===== config.mk =====
export PLATFORM = asap7
export DESIGN_NAME = rf_wb_arbiter
export DESIGN_NICKNAME = d
export VERILOG_FILES = /design/src/rtl/rf_wb_arbiter_pkg.sv /design/src/rtl/rf_wb_arbiter_arb.sv /design/src/rtl/rf_wb_arbiter.sv
export SDC_FILE = /design/constraint.sdc
export NUM_CORES = 1
export LEC_CHECK = 0
export ABC_AREA = 1
export BUFFER_PORTS_ARGS = -buffer_cell BUFx3_ASAP7_75t_R
export CAP_MARGIN = 30
export CORE_ASPECT_RATIO = 0.75
export CORE_UTILIZATION = 40
export CORNER = WC
export CTS_CLUSTER_SIZE = 24
export DETAILED_ROUTE_END_ITERATION = 7
export GPL_ROUTABILITY_DRIVEN = 0
export PLACE_DENSITY = 0.67
export SLEW_MARGIN = 20
export SYNTH_ARGS = -nofsm -noshare
export SYNTH_HDL_FRONTEND = slang
export SYNTH_SLANG_ARGS = --single-unit
export TNS_END_PERCENT = 5

===== constraint.sdc =====
# times in ps, capacitances in fF
create_clock -name clk -period 430 [get_ports clk]
set_clock_uncertainty 10 [all_clocks]
set_input_delay 64.5 -clock clk [delete_from_list [all_inputs] [get_ports clk]]
set_output_delay 64.5 -clock clk [all_outputs]
set_load 2 [all_outputs]

===== src/rtl/rf_wb_arbiter_pkg.sv =====
// Shared definitions for the register-file writeback arbiter.
//   DW_DEF / AW_DEF / CW_DEF : default data, address and counter widths
//   REG_ZERO                 : architectural zero register ($0); writes to it are dropped
//   grant_t                  : identifies which requester owns the write port
package rf_wb_arbiter_pkg;

    localparam int DW_DEF   = 32;
    localparam int AW_DEF   = 5;
    localparam int CW_DEF   = 16;
    localparam int REG_ZERO = 0;

    typedef enum logic {
        GRANT_A = 1'b0,
        GRANT_B = 1'b1
    } grant_t;

endpackage


===== src/rtl/rf_wb_arbiter_arb.sv =====
// rr_arb2: two-way round-robin arbiter.
//   clk, reset      : clock and synchronous active-high reset
//   hold            : while high no request is acknowledged and last_grant is frozen
//   req_a, req_b    : pending requests
//   ack_a, ack_b    : combinational grant, at most one high per cycle
// last_grant resets to B so that A wins the first contention.
module rr_arb2
    import rf_wb_arbiter_pkg::*;
(
    input  logic clk,
    input  logic reset,
    input  logic hold,
    input  logic req_a,
    input  logic req_b,
    output logic ack_a,
    output logic ack_b
);

    grant_t last_grant_reg;
    grant_t last_grant_next;
    logic   enable;

    assign enable = !reset && !hold;

    // Under contention the requester that did not win last time gets the port.
    always_comb begin
        ack_a = 1'b0;
        ack_b = 1'b0;
        if (enable) begin
            if (req_a && (!req_b || last_grant_reg == GRANT_B)) begin
                ack_a = 1'b1;
            end else if (req_b) begin
                ack_b = 1'b1;
            end
        end
    end

    always_comb begin
        last_grant_next = last_grant_reg;
        if (ack_a) begin
            last_grant_next = GRANT_A;
        end else if (ack_b) begin
            last_grant_next = GRANT_B;
        end
    end

    always_ff @(posedge clk) begin
        if (reset) begin
            last_grant_reg <= GRANT_B;
        end else begin
            last_grant_reg <= last_grant_next;
        end
    end

endmodule


===== src/rtl/rf_wb_arbiter.sv =====
// rf_wb_arbiter: shares the register file write port (we3/wa3/wd3) between
// an ALU writeback requester (A) and a load writeback requester (B).
//   clk, reset                  : clock and synchronous active-high reset
//   a_valid/a_addr/a_data/a_ready : requester A handshake (ready is combinational)
//   b_valid/b_addr/b_data/b_ready : requester B handshake (ready is combinational)
//   hold                        : suspends arbitration; an already registered write still commits
//   we3/wa3/wd3                 : registered register-file write port, one cycle after accept
//   a_count/b_count             : committed non-$0 writes per requester, wrapping
module rf_wb_arbiter
    import rf_wb_arbiter_pkg::*;
#(
    parameter int DW = DW_DEF,
    parameter int AW = AW_DEF,
    parameter int CW = CW_DEF
) (
    input  logic          clk,
    input  logic          reset,
    input  logic          a_valid,
    input  logic [AW-1:0] a_addr,
    input  logic [DW-1:0] a_data,
    output logic          a_ready,
    input  logic          b_valid,
    input  logic [AW-1:0] b_addr,
    input  logic [DW-1:0] b_data,
    output logic          b_ready,
    input  logic          hold,
    output logic          we3,
    output logic [AW-1:0] wa3,
    output logic [DW-1:0] wd3,
    output logic [CW-1:0] a_count,
    output logic [CW-1:0] b_count
);

    logic          ack_a;
    logic          ack_b;
    logic [1:0]    commit;
    logic          we3_reg;
    logic          we3_next;
    logic [AW-1:0] wa3_reg;
    logic [AW-1:0] wa3_next;
    logic [DW-1:0] wd3_reg;
    logic [DW-1:0] wd3_next;
    logic [CW-1:0] count_reg [2];

    rr_arb2 u_arb (
        .clk   (clk),
        .reset (reset),
        .hold  (hold),
        .req_a (a_valid),
        .req_b (b_valid),
        .ack_a (ack_a),
        .ack_b (ack_b)
    );

    assign a_ready = ack_a;
    assign b_ready = ack_b;

    // A grant to $0 is still a handshake, but it never becomes a write.
    assign commit[GRANT_A] = ack_a && (a_addr != AW'(REG_ZERO));
    assign commit[GRANT_B] = ack_b && (b_addr != AW'(REG_ZERO));

    // The output stage reloads every cycle: the reg file never stalls us.
    always_comb begin
        we3_next = commit[GRANT_A] || commit[GRANT_B];
        wa3_next = a_addr;
        wd3_next = a_data;
        if (ack_b) begin
            wa3_next = b_addr;
            wd3_next = b_data;
        end
    end

    always_ff @(posedge clk) begin
        if (reset) begin
            we3_reg <= 1'b0;
            wa3_reg <= '0;
            wd3_reg <= '0;
        end else begin
            we3_reg <= we3_next;
            wa3_reg <= wa3_next;
            wd3_reg <= wd3_next;
        end
    end

    // Counters advance on the same edge that loads we3 for their source.
    for (genvar gi = 0; gi < 2; gi++) begin : g_count
        always_ff @(posedge clk) begin
            if (reset) begin
                count_reg[gi] <= '0;
            end else if (commit[gi]) begin
                count_reg[gi] <= count_reg[gi] + 1'b1;
            end
        end
    end

    assign we3     = we3_reg;
    assign wa3     = wa3_reg;
    assign wd3     = wd3_reg;
    assign a_count = count_reg[GRANT_A];
    assign b_count = count_reg[GRANT_B];

endmodule


==> impl_results.md, run 1 <==
* WP data arrival at roughly 340 ps
* Sum of negative setup slack at 0 ps
* Most common library cell in the layout ignoring fill and taps: BUFx3_ASAP7_75t_R
* Top-area cell type share of the netlist area at 39.19%
* Most area-consuming cells after synthesis: DFFHQNx1_ASAP7_75t_R, OA21x2_ASAP7_75t_R, NAND2x1_ASAP7_75t_R
* Multi-input gate area at 26.99 um^2
* Die Width at about 15 um
* Number of detailed-routing iterations run before antenna repair at 3
* RSZ-0062 raised after global routing: no
* Net count after synthesis at between 500 and 600
* Number of diodes at 0
* Detail Route M4 WL at 158 um
* Remaining max-slew budget at the tightest pin at between 40% and 50%
* Root buffer cell: BUFx4_ASAP7_75t_R
* Instance area at placement at 67.13 um^2
* Worst-case hold slack at just under 8 ps
* Overall fraction of global-route tracks in use at under 10%
* Detailed-routed wire length on M3 at just under 500 um
* Buffers added on ports at 150
* Cell accounting for the most synthesized area: DFFHQNx1_ASAP7_75t_R
* Floorplan core area at around 130 um^2
* Half-perimeter wire length after placement at between 900 and 1000 um
* Final design area excluding fillers at between 70 and 80 um^2
* DRC violation count after routing at 0
* Initial core utilization at about two fifths
* Synth cell types at 24
* Worst Setup End Kind: primary output
* Seq. cell area at approximately 21 um^2
* Die span in y at between 10 and 15 um
* Number of buffers created by CTS at 9
* Cell count after synthesis at roughly 420
* Total Die Area at roughly 180 um^2
* Startpoint Class: flip-flop
* Slew of the pin with the lowest slew margin at 178.5 ps
* Outcome: finished clean
* Row cnt at 36
* Final hold violation count at 0
* Remaining number of nets flagged by the antenna check after routing at 0
* H-Tree Depth at 3
* Pin count of the biggest net entering global routing at 39
* Most used cells in the layout excluding fill and tap cells: BUFx3_ASAP7_75t_R, INVx1_ASAP7_75t_R, OA21x2_ASAP7_75t_R, DFFHQNx1_ASAP7_75t_R, NAND2x1_ASAP7_75t_R
* Final slew viol count at 0
* Clock transition time at the flip-flop clock pins of the worst setup and hold paths at about 35 ps
* Net count of the finished layout at between 600 and 700
* Number of clock sinks at 71
* Summed instance area of the synthesized netlist at approximately 53 um^2
* Proportion of layout cells with a drive suffix above 1 at 52.59%
* Final Routed Wirelength at about 1200 um
* Vias post-DR at between 4k and 5k
* Hold Crit Class: in2reg
* Synthesized flop and latch total at 71
* Setup slack after placement at just over 30 ps
* Utilization after layout at 55.94%
* # fillers at slightly below 700
* First-pass GRT wire length at between 1500 and 2000 um
* Insertion delay to the later sink of the worst-skew pair at roughly 92 ps
* Required time reported for the critical path endpoint at 356 ps
* Vias per inst at about 6
* Type of the setup path with the least slack: reg2out
* Power per standard cell area at ~4600 nW/um^2
* Synthesized area divided by synthesized cell count at 0.1252 um^2
* Max Buffers Root-to-Sink at 2
* Highest clock rate at approximately 2400 MHz
* TritonCTS clock tree: done
* Count of final setup violators at 0
* Drt first-iter violations at 72
* Total congestion overflow after global routing at 0
* Max Fanout on Critical Path at 12
* Register area share after synthesis at around 40%
* Via count of the first global-routing pass at roughly 4.1k
* Final period demand of the worst path at 410.8 ps
* Average wire per cell in the routed design at between 1.5 and 2 um
* Total number of yosys warnings at 1
* VDD IR-drop max at between 2000 and 2500 uV
* Worst-case setup margin in the final layout at roughly 19 ps
* Static Leakage at around 1000 nW
* Maximum capacitance violations at 0
* Area growth from synthesis to layout at 36.19%
* # IOs at between 150 and 200
* Share of the clock period used by the worst path after layout at a little over nine tenths
* Wl on M2 at 499 um
-- metal layers --
layer | vias up | part of all wire, % | track usage [%]
M7 | - | 0 | 0
M3 | 244 | 40 | 14.94
M5 | 0 | 5.8 | 2.819
M1 | 1690 | - | -
M6 | 0 | 0 | 0
M4 | 68 | 13 | 3.828
M2 | 2094 | 41 | 19.13
-- area by class of cell --
cell class                      instances  area share [%]
Tap cell                               72           2.919
Clock inverter                          4          0.4459
Timing Repair Buffer                  197           23.27
Multi-Input combinational cell        254           37.52
Clock buffer                           12           2.088
Sequential cell                        71           28.78
Inverter                               80           4.986
-- stage by stage --
stage / power [W] / cells
floorplan: 0.0001941 / 422
global placement: 0.0002179 / 635
detailed placement: 0.0002183 / 635
CTS: 0.0003305 / 690
global route: 0.0003381 / 690
finish: 0.0003277 / 690
-- where the power goes --
part	leakage [nW]	switching (W)	internal, W	total (W)
Combinational	775	0.0000226	0.0000334	0.0000567
Sequential	194	0.00000206	0.000158	0.000161
Clock	31.6	0.0000557	0.0000546	0.000110
Total	1000	0.0000803	0.000246	0.000328
-- cells by family after synthesis --
family	synth area share (%)
flip-flops	39.19
AND/OR/NAND/NOR	20.67
XOR/XNOR	6.983
buffers and inverters	9.716
AO/OA/AOI/OAI	23.43
-- what timing repair did --
action	CTS	global route
hold buffers	37	0
gates cloned	0	0
setup endpoints to repair	1	1
gates resized for setup	3	0
endpoints found under the hold margin	37	0
setup buffers	2	0
pin swaps	0	2
-- worst max-delay path, cell delays in order (launching register included) --
cell	delay [ps]
DFFHQNx1_ASAP7_75t_R	89
NAND2x1_ASAP7_75t_R	26
AND2x2_ASAP7_75t_R	37
NOR2x2_ASAP7_75t_R	21
BUFx6f_ASAP7_75t_R	36
BUFx3_ASAP7_75t_R	33
-- final timing paths --
kind                            cells after the start                         startpoint  slack [ps]                       endpoint
worst max-delay path                                5  u_arb.last_grant_reg$_SDFFE_PP1P_          19                        b_ready
worst min-delay path                                3                              reset           8              wa3[4]$_SDFF_PP0_
worst max register to register                      7  u_arb.last_grant_reg$_SDFFE_PP1P_          23  count_reg[1][5]$_SDFFCE_PN0P_
worst min register to register                      1      count_reg[1][3]$_SDFFCE_PN0P_          82  count_reg[1][3]$_SDFFCE_PN0P_
-- synth_stat cells --
| cell type | count |
|---|---|
| AND2x2_ASAP7_75t_R | 9 |
| AND3x1_ASAP7_75t_R | 3 |
| AO21x1_ASAP7_75t_R | 3 |
| AO22x1_ASAP7_75t_R | 4 |
| AOI21x1_ASAP7_75t_R | 6 |
| BUFx2_ASAP7_75t_R | 7 |
| BUFx3_ASAP7_75t_R | 7 |
| BUFx6f_ASAP7_75t_R | 3 |
| DFFHQNx1_ASAP7_75t_R | 71 |
| INVx1_ASAP7_75t_R | 78 |
| INVx3_ASAP7_75t_R | 1 |
| INVx4_ASAP7_75t_R | 1 |
| NAND2x1_ASAP7_75t_R | 49 |
| NAND2x2_ASAP7_75t_R | 2 |
| NAND3x1_ASAP7_75t_R | 3 |
| NOR2x1_ASAP7_75t_R | 47 |
| NOR2x2_ASAP7_75t_R | 2 |
| NOR3x1_ASAP7_75t_R | 2 |
| OA21x2_ASAP7_75t_R | 73 |
| OAI21x1_ASAP7_75t_R | 17 |
| OAI22x1_ASAP7_75t_R | 10 |
| OR3x1_ASAP7_75t_R | 1 |
| XNOR2x2_ASAP7_75t_R | 1 |
| XOR2x2_ASAP7_75t_R | 22 |
No activity file was read; power rests on OpenSTA's default activity.
==> inputs of run 2 (changes only) <==
- SYNTH_HIERARCHICAL: not set -> 1
- SYNTH_MINIMUM_KEEP_SIZE: not set -> 0
==> run 2 against run 1 <==
  * Hold slack better by 4.5 ps
  * Setup slack worse by 2.5 ps
  * Via count is 3.2% lower
  * First-iteration DRC count is 8.3% lower
  * Clock power is 12% higher
  * Non-clock buffer count is 3 higher
  * Maximum frequency is 0.61% lower
  * Combinational power is 2% higher
  * Total power is 4.0% higher
  * Clock-buffer cell count is 4 higher
  * Largest power group unchanged
  * Cell count is 0.29% higher
==> impl_results.md, run 2 <==
* Outcome: finished clean
* Root buffer cell: BUFx4_ASAP7_75t_R
* Power per standard cell area at 4673 nW/um^2 (+2.6%)
* Row cnt at 36 (unchanged)
* Insertion delay to the later sink of the worst-skew pair at 92 ps (about the same)
* Die span in y at 11.95 um (about the same)
* Net count after synthesis at 500 (-0.20%)
* Startpoint Class: flip-flop
* Floorplan core area at 128.6 um^2 (unchanged)
* Remaining max-slew budget at the tightest pin at 57.59% (+13 points)
* RSZ-0062 raised after global routing: yes
* Via count of the first global-routing pass at 4079 (-0.95%)
* Final slew viol count at 0 (unchanged)
* # IOs at 151 (unchanged)
* Buffers added on ports at 150 (unchanged)
* Most prevalent standard cell on the critical path: BUFx3_ASAP7_75t_R
* Top-area cell type share of the netlist area at 39.20% (about the same)
* Pin count of the biggest net entering global routing at 38 (-2.6%)
* Dominant synthesized flop cell: DFFHQNx1_ASAP7_75t_R
* DRC violation count after routing at 0 (unchanged)
* Cell breakdown of the critical path: INVx2 -> AOI211x1 -> BUFx3 -> INVx3 -> AOI21x1 -> BUFx3 -> NAND3x1 -> AND2x2 -> NOR2x1
* Synthesized area divided by synthesized cell count at 0.1254 um^2 (+0.21%)
* Number of diodes at 0 (unchanged)
* Async SR Flop Fraction at 0% (unchanged)
* Vias post-DR at 3965 (-3.2%)
* Total Die Area at 182.4 um^2 (about the same)
* Proportion of layout cells with a drive suffix above 1 at 54.35% (+1.8 points)
* Average wire per cell in the routed design at 1.633 um (-7.7%)
* Max Buffers Root-to-Sink at 2 (unchanged)
* Most used standard cells in the synthesized netlist: INVx1_ASAP7_75t_R, OA21x2_ASAP7_75t_R, DFFHQNx1_ASAP7_75t_R
* Cell accounting for the most synthesized area: DFFHQNx1_ASAP7_75t_R
* Final design area excluding fillers at 72.93 um^2 (+1.4%)
* Total congestion overflow after global routing at 0 (unchanged)
* Total number of yosys warnings at 33 (+32)
* Final Routed Wirelength at 1130 um (-7.5%)
* Type of the setup path with the least slack: reg2reg
* Initial core utilization at 41.07% (about the same)
* Register area share after synthesis at 39.20% (about the same)
* Number of detailed-routing iterations run before antenna repair at 4 (+1)
* First-pass GRT wire length at 1858 um (-3.3%)
* Synthesized flop and latch total at 71 (unchanged)
* Final hold violation count at 0 (unchanged)
* Synth cell types at 23 (-4.2%)
* Summed instance area of the synthesized netlist at 52.81 um^2 (about the same)
* Detail Route M4 WL at 111 um (-30%)
* Detailed-routed wire length on M3 at 493 um (+0.20%)
* Final period demand of the worst path at 413.3 ps (+2.511 ps)
* Drt first-iter violations at 66 (-8.3%)
* Area growth from synthesis to layout at 38.10%
* H-Tree Depth at 3 (unchanged)
* VDD IR-drop max at 1966 uV (-7.6%)
* Maximum capacitance violations at 0 (unchanged)
* Net count of the finished layout at 694 (+0.29%)
* Half-perimeter wire length after placement at 887 um (-5.0%)
* Max Fanout on Critical Path at 8 (-4)
* Number of clock sinks at 71 (unchanged)
* Slowest stage cell on the critical path: DFFHQNx1_ASAP7_75t_R
* Most common library cell in the layout ignoring fill and taps: BUFx3_ASAP7_75t_R
* Static Leakage at 999.7 nW (about the same)
* Overall fraction of global-route tracks in use at 8.099% (-0.17 points)
* Hold Crit Class: in2reg
* Die Width at 15.27 um (about the same)
* Required time reported for the critical path endpoint at 492 ps (+137 ps)
* Cell count after synthesis at 421 (-0.24%)
* Number of buffers created by CTS at 9 (unchanged)
* Highest clock rate at 2420 MHz (-0.61%)
* Instance area at placement at 67.49 um^2 (+0.54%)
* Wl on M2 at 440 um (-12%)
* Delay of the slowest cell on the worst path at 93 ps (+4 ps)
* Cell family with the largest share of critical-path delay: buffers and inverters
* Worst Setup End Kind: flip-flop
* Most used cells in the layout excluding fill and tap cells: BUFx3_ASAP7_75t_R, OA21x2_ASAP7_75t_R, INVx1_ASAP7_75t_R, DFFHQNx1_ASAP7_75t_R, NOR2x1_ASAP7_75t_R
* Slew of the pin with the lowest slew margin at 135.7 ps (-42.75 ps)
* Count of final setup violators at 0 (unchanged)
* Clock transition time at the flip-flop clock pins of the worst setup and hold paths at 35 ps (about the same)
* Total chip power at 0.0003408 W (+4.0%)
* Most area-consuming cells after synthesis: DFFHQNx1_ASAP7_75t_R, OA21x2_ASAP7_75t_R, NOR2x1_ASAP7_75t_R
* TritonCTS clock tree: done
* Vias per inst at 5.730 (-3.5%)
* Share of the clock period used by the worst path after layout at 96.11% (+0.58 points)
* Remaining number of nets flagged by the antenna check after routing at 0 (unchanged)
* Buf+Inv Stages, Crit Path at 4 (+2)
* WP data arrival at 476 ps (+139 ps)
## run 2: kinds of logic after synthesis
kind of cell	share of synthesized area, %
flops	39.20
compound gates	24.24
simple gates	22.69
buf+inv	9.608
xor+xnor	4.252
## run 2: area by class of cell
type | instances | area (um^2)
fillers | 701 | 55.67
multi-input cells | 249 | 27.03
inverters | 84 | 3.849
clock buffers | 16 | 2.100
well taps | 72 | 2.100
repair buffers | 200 | 17.15
flip-flops and latches | 71 | 20.70
## run 2: path summary, 6_finish.rpt
check	cells after the start	endpoint	start	slack [ps]
worst max-delay path	9	count_reg[1][13]$_SDFFCE_PN0P_	u_arb/last_grant_reg$_SDFFE_PP1P_	17
worst min-delay path	4	u_arb/last_grant_reg$_SDFFE_PP1P_	reset	12
worst min register to register	1	count_reg[0][1]$_SDFFCE_PN0P_	count_reg[0][1]$_SDFFCE_PN0P_	82
worst max register to register	9	count_reg[1][13]$_SDFFCE_PN0P_	u_arb/last_grant_reg$_SDFFE_PP1P_	17
## run 2: what timing repair did
item,CTS,global route
hold buffers,38,1
setup buffers,2,0
resized for setup,7,5
gates cloned,1,0
endpoints found under the setup margin,1,44
endpoints found under the hold margin,38,1
pin swaps,1,3
## run 2: stage by stage
| step | utilization (%) | hold slack (ps) | TNS [ps] | setup WS (ps) | cells |
|---|---|---|---|---|---|
| CTS | 56.58 | 0.9214 | 0 | 11.69 | 691 |
| detailed placement | 52.48 | 82.50 | 0 | 4.519 | 634 |
| global route | 56.71 | 4.470 | -11.10 | -4.554 | 692 |
| floorplan | - | 71.64 | 0 | 12.14 | 421 |
| global placement | 52.48 | 80.55 | 0 | 10.24 | 634 |
| finish | 56.71 | 12.33 | 0 | 16.72 | 692 |
## run 2: power breakdown
| part | internal (W) | switching [W] | leakage, nW |
|---|---|---|---|
| logic | 0.0000342 | 0.0000228 | 769 |
| registers | 0.000158 | 0.00000182 | 193 |
| clock network | 0.0000701 | 0.0000526 | 37.5 |
## run 2: worst register-to-register path, stage by stage (launching register included)
cell                  delay [ps]
DFFHQNx1_ASAP7_75t_R          93
INVx2_ASAP7_75t_R             21
AOI211x1_ASAP7_75t_R          34
BUFx3_ASAP7_75t_R             39
INVx3_ASAP7_75t_R             12
AOI21x1_ASAP7_75t_R           57
BUFx3_ASAP7_75t_R             56
NAND3x1_ASAP7_75t_R           21
AND2x2_ASAP7_75t_R            35
NOR2x1_ASAP7_75t_R            16
## run 2: routing by layer
metal | vias up | global-route usage, %
M7 | - | 0
M6 | 0 | 0
M5 | 2 | 3.993
M4 | 90 | 4.113
M3 | 210 | 15.15
M2 | 1966 | 16.80
M1 | 1697 | -
